==> src/rtl/sprite_rom_arbiter.sv <==
// Shares one single-port sprite ROM between the P1 and P2 fetch paths using round-robin arbitration.
// Define SPRITE_ARB_STATS_EN to build the per-frame conflict counter; otherwise conflict_count is tied to 0.
module sprite_rom_arbiter #(
    parameter int ADDR_W      = 12,
    parameter int DATA_W      = 24,
    parameter int ROM_LATENCY = 2
) (
    input  logic              clk,
    input  logic              reset,
    input  logic              p1_req_valid,
    input  logic [ADDR_W-1:0] p1_req_addr,
    output logic              p1_req_ready,
    output logic              p1_rsp_valid,
    output logic [DATA_W-1:0] p1_rsp_data,
    input  logic              p2_req_valid,
    input  logic [ADDR_W-1:0] p2_req_addr,
    output logic              p2_req_ready,
    output logic              p2_rsp_valid,
    output logic [DATA_W-1:0] p2_rsp_data,
    output logic              rom_en,
    output logic [ADDR_W-1:0] rom_addr,
    input  logic [DATA_W-1:0] rom_data,
    input  logic              frame_start,
    output logic [15:0]       conflict_count
);

    typedef enum logic {OWNER_P1 = 1'b0, OWNER_P2 = 1'b1} owner_e;

    owner_e              lastGrant_q, lastGrant_d;
    logic                p1Grant, p2Grant, anyGrant;
    logic                romEn_q;
    logic [ADDR_W-1:0]   romAddr_q, romAddr_d;
    logic [ROM_LATENCY:0] tagValid_q, tagValid_d;
    logic [ROM_LATENCY:0] tagOwner_q, tagOwner_d;
    logic                p1RspValid_q, p2RspValid_q;
    logic [DATA_W-1:0]   p1RspData_q, p2RspData_q;
    logic                p1RspValid_d, p2RspValid_d;

    // On a conflict the requester that did not win last time gets the ROM.
    always_comb begin
        p1Grant     = 1'b0;
        p2Grant     = 1'b0;
        if (!reset) begin
            if (p1_req_valid && p2_req_valid) begin
                p1Grant = (lastGrant_q == OWNER_P2);
                p2Grant = (lastGrant_q == OWNER_P1);
            end else begin
                p1Grant = p1_req_valid;
                p2Grant = p2_req_valid;
            end
        end
        anyGrant    = p1Grant | p2Grant;

        lastGrant_d = lastGrant_q;
        if (p1Grant) begin
            lastGrant_d = OWNER_P1;
        end else if (p2Grant) begin
            lastGrant_d = OWNER_P2;
        end

        romAddr_d = romAddr_q;
        if (p2Grant) begin
            romAddr_d = p2_req_addr;
        end else if (p1Grant) begin
            romAddr_d = p1_req_addr;
        end

        // Tag bit 1 marks a P2 access; the last stage lines up with rom_data.
        tagValid_d   = {tagValid_q[ROM_LATENCY-1:0], anyGrant};
        tagOwner_d   = {tagOwner_q[ROM_LATENCY-1:0], p2Grant};
        p1RspValid_d = tagValid_q[ROM_LATENCY] && !tagOwner_q[ROM_LATENCY];
        p2RspValid_d = tagValid_q[ROM_LATENCY] &&  tagOwner_q[ROM_LATENCY];
    end

    always_ff @(posedge clk) begin
        if (reset) begin
            lastGrant_q  <= OWNER_P2;
            romEn_q      <= 1'b0;
            romAddr_q    <= '0;
            tagValid_q   <= '0;
            tagOwner_q   <= '0;
            p1RspValid_q <= 1'b0;
            p2RspValid_q <= 1'b0;
            p1RspData_q  <= '0;
            p2RspData_q  <= '0;
        end else begin
            lastGrant_q  <= lastGrant_d;
            romEn_q      <= anyGrant;
            romAddr_q    <= romAddr_d;
            tagValid_q   <= tagValid_d;
            tagOwner_q   <= tagOwner_d;
            p1RspValid_q <= p1RspValid_d;
            p2RspValid_q <= p2RspValid_d;
            if (p1RspValid_d) begin
                p1RspData_q <= rom_data;
            end
            if (p2RspValid_d) begin
                p2RspData_q <= rom_data;
            end
        end
    end

    assign p1_req_ready = p1Grant;
    assign p2_req_ready = p2Grant;
    assign rom_en       = romEn_q;
    assign rom_addr     = romAddr_q;
    assign p1_rsp_valid = p1RspValid_q;
    assign p2_rsp_valid = p2RspValid_q;
    assign p1_rsp_data  = p1RspData_q;
    assign p2_rsp_data  = p2RspData_q;

`ifdef SPRITE_ARB_STATS_EN
    logic [15:0] conflictCount_q, conflictCount_d;
    logic        conflict;

    // A frame_start that coincides with a conflict restarts the count at 1.
    always_comb begin
        conflict        = p1_req_valid && p2_req_valid;
        conflictCount_d = conflictCount_q;
        if (frame_start) begin
            conflictCount_d = {15'd0, conflict};
        end else if (conflict && (conflictCount_q != 16'hFFFF)) begin
            conflictCount_d = conflictCount_q + 16'd1;
        end
    end

    always_ff @(posedge clk) begin
        if (reset) begin
            conflictCount_q <= '0;
        end else begin
            conflictCount_q <= conflictCount_d;
        end
    end

    assign conflict_count = conflictCount_q;
`else
    logic unusedFrameStart;
    assign unusedFrameStart = frame_start;
    assign conflict_count   = 16'd0;
`endif

endmodule

==> config.mk <==
export PLATFORM = asap7
export DESIGN_NAME = sprite_rom_arbiter
export DESIGN_NICKNAME = d
export VERILOG_FILES = /design/src/rtl/sprite_rom_arbiter.sv
export SDC_FILE = /design/constraint.sdc
export NUM_CORES = 1
export LEC_CHECK = 0
export ABC_AREA = 1
export BUFFER_PORTS_ARGS = -buffer_cell BUFx2_ASAP7_75t_R
export CAP_MARGIN = 20
export CELL_PAD_IN_SITES_DETAIL_PLACEMENT = 1
export CELL_PAD_IN_SITES_GLOBAL_PLACEMENT = 2
export CORE_MARGIN = 1.2
export CORE_UTILIZATION = 27
export CORNER = WC
export CTS_CLUSTER_SIZE = 30
export DETAILED_ROUTE_END_ITERATION = 10
export PLACE_DENSITY_LB_ADDON = 0.12
export SETUP_SLACK_MARGIN = 15.0
export SLEW_MARGIN = 20
export SYNTH_ARGS = -nofsm -noshare
export SYNTH_HDL_FRONTEND = slang
export SYNTH_SLANG_ARGS = --single-unit
==> constraint.sdc <==
# times in ps, capacitances in fF
create_clock -name clk -period 265 [get_ports clk]
set_input_delay 66.25 -clock clk [delete_from_list [all_inputs] [get_ports clk]]
set_output_delay 66.25 -clock clk [all_outputs]
set_load 0.5 [all_outputs]
==> reports/qor.txt, run 1 <==
Final setup fails - 126
Combinational Power Share - 0.217
First-pass GRT wire length - 2.16 mm
Synthesis-stage register bit count - 69
Peak supply drop - 0.00173 V
Clk pin slew, worst setup/hold paths - 31 ps
Slowest Stage Delay on Critical Path - 101 ps
Worst r2r path cells - 6
Tmin final - 357 ps
TritonCTS Buffers - 9
CTS tree - built
Deepest clock path buffer count - 2
Layout cell share with drive strength beyond 1 - 0.441
# rows - 48
Gate Count Post-Synth - 395
Final ANT Viol Nets - 0
Drt total wl - 1.41 mm
Max Fanout on Critical Path - 3
RSZ-0062 raised after global routing - true
Psw - 0.128 mW
Drt wl/cell - 1.95 microns
Startpoint Class - register
Leakage Power - 1220 nW
CP bufs+invs - 2
DR vias/cell - 5.90
Clock skew - 4.39 ps
Synth warn - 1
PortBufs - 116
Die width - 15.6 microns
Critical Path End Type - output pin
Critical path launch point - lastGrant_q$_SDFFE_PP1P_
TritonCTS Sinks - 69
Final HPWL DP - 860 microns
Crit path to - p1_req_ready
Least-Margin Pin Slew - 108 ps
Total iterations of the first detailed-routing run - 4
Final Core Density - 0.425
Average size of a mapped cell - 0.118 sq um
Core Region - 170 sq um
Clk Latency, worst-skew pair - 90 ps
Largest net degree at the start of global routing - 40
Post-synthesis sequential area ratio - 0.430
Reg2reg end - p2_rsp_data[16]$_SDFFE_PP0P_
Root buffer cell - BUFx4
Area Growth Syn to Fin - 54.6%
Clk network pwr share - 0.269
Fmax - 2.80 GHz
Worst setup margin - -92.1 ps
Seq pwr share - 0.514
GR Util All Layers - 0.0704
H-tree depth - 3
Slew Limit Headroom - 0.662
Worst min path class - primary input to register
Post-route DRC - 0
N_diodes - 0
Pre-CTS setup slack - -15.5 ps
Initial Utilization - 0.275
Post-synthesis cell area - 46.8 sq um
Commonest non-fill, non-tap cells in the layout - BUFx2, BUFx3, DFFHQNx1, INVx1, AO21x1
Internal power - 0.372 mW
Vias - 4,239
Delay-heaviest family, CP - flip-flops
Reg2Reg Setup Slack - -31 ps
# IOs - 134
Global route overflow - 0
Pwr per Cell Area - 6930 nW/um^2
Leading cell type in the layout, fill and taps excluded - BUFx2
Crit path arrival time - 291 ps
Crit path depth - 3
Worst R2R Start - tagValid_q[2]$_SDFF_PP0_
DRT iter0 DRCs - 72
Post-layout net count - 675
Routability cong. - 0.515
Hold_sp - p2_req_addr[3]
CP max stage cell - DFFHQNx1
Vias in the first global route - 4,202
Failing checks - negative setup slack
Maxcap violations - 0
Crit path kind - register to output pin
DIE AREA - 242 sq um
Status - finished, violations left
Synth unique cells - 19
Crit-path cells - INVx1, OA211x2, BUFx3
CP Data Required Time - 199 ps
Final period util - 1.35
Die Ht - 15.6 microns
Final hold vios - 0
Max-slew violations - 0
Sw frac - 0.255
## flip-flops by register name, indices dropped and copies added, names as in the netlist
| register | count |
|---|---|
| lastGrant_q | 1 |
| tagValid_q | 3 |
| p2_rsp_data | 24 |
| p1_rsp_data | 24 |
| rom_addr | 12 |
| p1_rsp_valid | 1 |
| tagOwner_q | 3 |
| p2_rsp_valid | 1 |
## worst reg2reg max path, stage by stage, from the launching register on
cell and delay, ps:
DFFHQNx2 99, BUFx6f 36, INVx5 14, BUFx12f 33, BUFx12f 30, AO21x1 29
AND3x1 36
## power groups by stage
| stage | clock (mW) | combinational [mW] | sequential [mW] |
|---|---|---|---|
| global placement | 0 | 0.0774 | 0.267 |
| CTS | 0.138 | 0.102 | 0.258 |
| finish | 0.135 | 0.109 | 0.258 |
| detailed placement | 0 | 0.0774 | 0.267 |
| floorplan | 0 | 0.0524 | 0.266 |
| global route | 0.146 | 0.115 | 0.258 |
## cell usage after synthesis, drive strengths merged
library cell	n	area share
TIELO	1	0.00093
NOR2	7	0.016
AO21	61	0.11
AOI21	24	0.060
OR3	48	0.090
OAI21	13	0.032
BUF	49	0.089
OA211	1	0.0025
NAND2	2	0.0050
INV	70	0.068
AND3	50	0.093
DFFHQN	69	0.43
## area by class of cell
type | instances | area, sq um
tie | 16 | 0.700
fill | 1172 | 97.7
timing repair buffer | 250 | 24.9
clock buffer | 12 | 1.14
tap | 96 | 2.80
multi-input combinational | 206 | 19.4
inverter | 70 | 3.32
sequential | 69 | 20.1
## kinds of logic (layout without fill, tap and decap cells)
family          Yosys count  count (layout)  share of synthesized area
other cells               1              16                   0.000935
simple gates            107             107                      0.204
compound gates           99              99                      0.209
flops                    69              69                      0.430
buf+inv                 119             332                      0.157
## routing by layer
| layer | vias to the layer above | wire length (microns) | GRT usage |
|---|---|---|---|
| M5 | 0 | 72 | 0.0300 |
| M2 | 2247 | 571 | 0.152 |
| M6 | 0 | 0 | 0 |
| M3 | 216 | 636 | 0.131 |
| M1 | 1700 | - | - |
| M4 | 76 | 125 | 0.0329 |
| M7 | - | 0 | 0 |
## per-stage QoR
step,area (sq um),TNS [ps],total power [mW],cells,hold WS (ps)
floorplan,47.9,-69.7,0.319,410,69.6
global placement,57.4,-512,0.344,598,72.0
detailed placement,57.4,-546,0.344,598,73.1
CTS,69.5,-2892,0.498,693,3.11
global route,72.4,-4347,0.519,719,1.49
finish,72.4,-2864,0.501,719,7.60
## worst min-delay path by stage
stage	slack [ps]	to	cells after the start
after floorplan	70	rom_addr[0]$_SDFFE_PP0P_	2
after global placement	72	tagOwner_q[1]$_SDFF_PP0_	1
after detailed placement	73	tagOwner_q[1]$_SDFF_PP0_	1
after CTS	3	rom_addr[3]$_SDFFE_PP0P_	3
after global routing	1	rom_addr[7]$_SDFFE_PP0P_	3
final	8	rom_addr[3]$_SDFFE_PP0P_	3
## timing repair
action                                  CTS  global route
gates resized for setup                 142            21
cloned                                   14             1
pin swaps                                44            17
setup buffers                            58            27
endpoints found under the setup margin  125           129
hold buffers                             12             0
hold endpoints to repair                 12             0
Note: power is estimated with default switching activity, not from simulation.
==> run 2: changes to the inputs <==
--- a/config.mk
+++ b/config.mk
@@ -9,9 +9,9 @@
 export BUFFER_PORTS_ARGS = -buffer_cell BUFx2_ASAP7_75t_R
 export CAP_MARGIN = 20
 export CELL_PAD_IN_SITES_DETAIL_PLACEMENT = 1
-export CELL_PAD_IN_SITES_GLOBAL_PLACEMENT = 2
+export CELL_PAD_IN_SITES_GLOBAL_PLACEMENT = 1
 export CORE_MARGIN = 1.2
-export CORE_UTILIZATION = 27
+export CORE_UTILIZATION = 34
 export CORNER = WC
 export CTS_CLUSTER_SIZE = 30
 export DETAILED_ROUTE_END_ITERATION = 10
==> run 2 against run 1 <==
- the flow still finishes with violations (negative setup slack)
- global-route usage up 0.99 points
- register-to-register slack worse by 4 ps
- sequential power barely moved
- clock-buffer cell count increased by 4
- wire length down 4.3%
- sequential share of layout area is 0.90 points higher
- critical path type unchanged
- largest cell class unchanged
- highest routed layer unchanged
==> reports/qor.txt, run 2 (synthesis results as in run 1) <==
M3 Use GR - 0.158
Clk Latency, worst-skew pair - 90 ps
Global route overflow - 0
TritonCTS Sinks - 69
Initial Utilization - 0.354
Failing checks - negative setup slack
Routability cong. - 0.522
Fmax - 2.82 GHz
Pre-CTS setup slack - -18.6 ps
Peak supply drop - 0.00233 V
Startpoint Class - register
CTS tree - built
Max-slew violations - 0
Crit path kind - register to output pin
Pwr per Cell Area - 7250 nW/um^2
Clock skew - 4.43 ps
Area after DPL - 56.7 sq um
Status - finished, violations left
Setup TNS - -2426 ps
Worst min path class - primary input to register
First-pass GRT wire length - 2.00 mm
CP Data Required Time - 199 ps
DRT iter0 DRCs - 118
Power Total - 0.509 mW
Deepest clock path buffer count - 2
Fill cells - 1,044
Vias - 4,229
Final ANT Viol Nets - 0
Root buffer cell - BUFx4
Area Growth Syn to Fin - 49.8%
Final Core Density - 0.530
Final hold vios - 0
Total iterations of the first detailed-routing run - 3
Final HPWL DP - 836 microns
Clk pin slew, worst setup/hold paths - 33 ps
Worst setup margin - -89.0 ps
RSZ-0062 raised after global routing - true
Crit path arrival time - 288 ps
GR Util All Layers - 0.0803
Final setup fails - 126
Drt total wl - 1.35 mm
Cells after DPL - 585
Core Region - 132 sq um
Die width - 14.1 microns
Hold_ws - 7.71 ps
Vias in the first global route - 4,139
Leading cell type in the layout, fill and taps excluded - BUFx2
Leakage Power - 1140 nW
Tmin final - 354 ps
# IOs - 134
GR Util M4 - 0.0367
Layout cell share with drive strength beyond 1 - 0.433
Final period util - 1.34
DR vias/cell - 6.02
Critical Path End Type - output pin
Die Ht - 14.1 microns
Cell area after layout - 70.1 sq um
Max Fanout on Critical Path - 3
Final Non-Filler Cells - 703
Post-route DRC - 0
GRT M2 Usage - 0.159
Largest net degree at the start of global routing - 39
TritonCTS Buffers - 9
Drt wl/cell - 1.91 microns
H-tree depth - 3
Post-layout net count - 667
DIE AREA - 200 sq um
Grt peak-use layer - M2
Maxcap violations - 0
N_diodes - 0
Commonest non-fill, non-tap cells in the layout - BUFx2, BUFx3, DFFHQNx1, INVx1, AO21x1
Slew Limit Headroom - 0.668
# rows - 42
Least-Margin Pin Slew - 106 ps
PortBufs - 116
run 2: changes by cell type in the layout (fill, tap and decap cells not counted), sizes merged:
| cell | change |
|---|---|
| BUF | -4 |
run 2: cell type report:
type | count | area (sq um) | area share
clock buffers | 16 | 1.43 | 0.0204
inverters | 70 | 3.27 | 0.0466
multi-input cells | 206 | 19.3 | 0.275
flip-flops and latches | 69 | 20.1 | 0.287
well taps | 84 | 2.45 | 0.0349
tie cells | 16 | 0.700 | 0.00998
repair buffers | 242 | 22.8 | 0.325
run 2: what timing repair did:
item,CTS,global route
endpoints found under the setup margin,126,127
pin swaps,30,29
hold endpoints to repair,12,1
hold buffers,12,1
gates resized for setup,124,39
cloned,8,6
setup buffers,57,27
run 2: power by group:
group          internal, mW  total, mW  switching, mW  leakage (nW)
clock                0.0676      0.149         0.0818          21.5
sequential            0.254      0.258        0.00393           183
combinational        0.0564      0.101         0.0441           937
run 2: path summary, 6_finish.rpt:
check | from | endpoint | slack [ps] | cells past startpoint
max | lastGrant_q$_SDFFE_PP1P_ | p1_req_ready | -89 | 3
min | p2_req_addr[4] | rom_addr[4]$_SDFFE_PP0P_ | 8 | 3
max reg2reg | lastGrant_q$_SDFFE_PP1P_ | rom_addr[9]$_SDFFE_PP0P_ | -35 | 7
min reg2reg | tagValid_q[1]$_SDFF_PP0_ | tagValid_q[2]$_SDFF_PP0_ | 72 | 1
run 2: routing by layer:
metal | vias up | wire length [microns]
M2 | 2202 | 502
M4 | 82 | 130
M3 | 257 | 632
M1 | 1688 | -
M7 | - | 0
M5 | 0 | 80
M6 | 0 | 0
run 2: worst max-delay path, stage by stage (launching register included):
cell      delay (ps)
DFFHQNx1         100
INVx1             19
OA211x2           50
BUFx3             29
==> run 3: changes to the inputs <==
--- a/config.mk
+++ b/config.mk
@@ -8,10 +8,8 @@
 export ABC_AREA = 1
 export BUFFER_PORTS_ARGS = -buffer_cell BUFx2_ASAP7_75t_R
 export CAP_MARGIN = 20
-export CELL_PAD_IN_SITES_DETAIL_PLACEMENT = 1
-export CELL_PAD_IN_SITES_GLOBAL_PLACEMENT = 1
 export CORE_MARGIN = 1.2
-export CORE_UTILIZATION = 34
+export CORE_UTILIZATION = 46
 export CORNER = WC
 export CTS_CLUSTER_SIZE = 30
 export DETAILED_ROUTE_END_ITERATION = 10
==> run 3 against run 2 <==
- the run still ends with negative setup slack unresolved
- clock skew rose by 3.7 ps
- largest cell class unchanged
- combinational power grew 5%
- maximum frequency shrank 3.3%
- final cell count grew 1.6%
- first-iteration DRC count rose by 8.5%
- worst hold slack better by 6.4 ps
- via count is 1.5% higher
- power is 4.1% higher
- worst setup slack worse by 12 ps
- clock-buffer cell count decreased by 1
- core utilization is 21 points higher
==> reports/qor.txt, run 3 (synthesis results as in run 1) <==
Core Region - 97.6 sq um
Pwr per Cell Area - 7300 nW/um^2
Least-Margin Pin Slew - 104 ps
H-tree depth - 3
Cell area after layout - 72.5 sq um
Post-layout net count - 690
Die Ht - 12.5 microns
Final setup fails - 123
N_diodes - 0
Final Core Density - 0.743
Clk pin slew, worst setup/hold paths - 53 ps
DIE AREA - 156 sq um
Area after DPL - 56.5 sq um
Peak supply drop - 0.00290 V
Failing checks - negative setup slack
CP max stage cell - DFFHQNx1
Fill cells - 491
Startpoint Class - register
Final ANT Viol Nets - 0
First-pass GRT wire length - 1.90 mm
Post-route DRC - 0
Root buffer cell - BUFx2
Drt wl/cell - 1.74 microns
# rows - 36
DRT iter0 DRCs - 128
Final HPWL DP - 753 microns
Vias in the first global route - 4,137
Setup TNS - -3188 ps
Layout cell share with drive strength beyond 1 - 0.456
Die width - 12.5 microns
Critical Path End Type - output pin
PortBufs - 116
Area Growth Syn to Fin - 54.9%
Leading cell type in the layout, fill and taps excluded - BUFx2
Slew Limit Headroom - 0.677
Clock skew - 8.14 ps
Crit-path cells - INVx1, OA211x2, BUFx3
CP Data Required Time - 199 ps
Vias - 4,293
Leakage Power - 1210 nW
Worst min path class - primary input to register
RSZ-0062 raised after global routing - true
Crit path kind - register to output pin
Final hold vios - 0
CTS tree - built
Deepest clock path buffer count - 2
Final period util - 1.38
Initial Utilization - 0.479
Slowest Stage Delay on Critical Path - 107 ps
Drt total wl - 1.24 mm
DR vias/cell - 6.01
Max-slew violations - 0
TritonCTS Buffers - 9
Largest net degree at the start of global routing - 39
Total iterations of the first detailed-routing run - 4
Max Fanout on Critical Path - 3
Crit path arrival time - 300 ps
Global route overflow - 0
Clk Latency, worst-skew pair - 95 ps
Worst setup margin - -101 ps
Status - finished, violations left
GR Util All Layers - 0.0958
Tmin final - 366 ps
# IOs - 134
Fmax - 2.73 GHz
Commonest non-fill, non-tap cells in the layout - BUFx2, BUFx3, DFFHQNx1, INVx1, AO21x1
Maxcap violations - 0
TritonCTS Sinks - 69
Reg2Reg Setup Slack - -37 ps
Routability cong. - 0.519
==> run 3: final timing paths <==
| path | to | from | cells after the start |
|---|---|---|---|
| max | p1_req_ready | lastGrant_q$_SDFFE_PP1P_ | 3 |
| min | rom_addr[8]$_SDFFE_PP0P_ | p1_req_addr[8] | 4 |
| max reg2reg | rom_addr[10]$_SDFFE_PP0P_ | lastGrant_q$_SDFFE_PP1P_ | 7 |
| min reg2reg | tagOwner_q[2]$_SDFF_PP0_ | tagOwner_q[1]$_SDFF_PP0_ | 1 |
==> run 3: routing by layer <==
metal	up-vias	track usage	routed length (microns)
M1	1734	-	-
M2	2161	0.194	415
M3	316	0.184	572
M4	82	0.0524	183
M5	0	0.0408	71
M6	0	0	0
M7	-	0	0
==> run 3: cell type report <==
class,instances,area [sq um],area share
timing repair buffer,264,25.1,0.346
sequential,69,20.1,0.278
tap,72,2.10,0.0290
timing repair inverter,1,0.117,0.00161
clock inverter,1,0.0729,0.00101
tie,16,0.700,0.00965
inverter,70,3.31,0.0457
clock buffer,15,1.62,0.0223
multi-input combinational,206,19.4,0.267
==> run 3: metrics by stage <==
| stage | hold WS (ps) | total power, mW | setup WS [ps] | instances |
|---|---|---|---|---|
| 3_3_place_gp | 72.1 | 0.342 | -12.7 | 572 |
| 3_5_place_dp | 72.3 | 0.342 | -14.9 | 572 |
| 4_1_cts | 11.2 | 0.522 | -106 | 682 |
| 2_1_floorplan | 69.6 | 0.319 | -6.13 | 410 |
| 6_report | 14.1 | 0.529 | -101 | 714 |
| 5_1_grt | 4.25 | 0.545 | -119 | 714 |
==> run 3: critical path: cells and delay by family (launching register included) <==
kind,cells,cell delay [ps]
compound gates,1,50
flops,1,107
buf+inv,2,48
==> run 3: what timing repair did <==
action                                  4_1_cts  5_1_grt
setup buffers                                59       36
pin swaps                                    24        9
hold endpoints to repair                     12        0
endpoints found under the setup margin      125      128
hold buffers                                 24        0
gates resized for setup                     132       24
cloned                                       12        0
==> run 3: where the power goes <==
part           switching (mW)  internal, mW  leakage, nW
Sequential            0.00367         0.252          183
Clock                  0.0864        0.0809         27.9
Combinational          0.0448        0.0599          999
Total                   0.135         0.393         1210
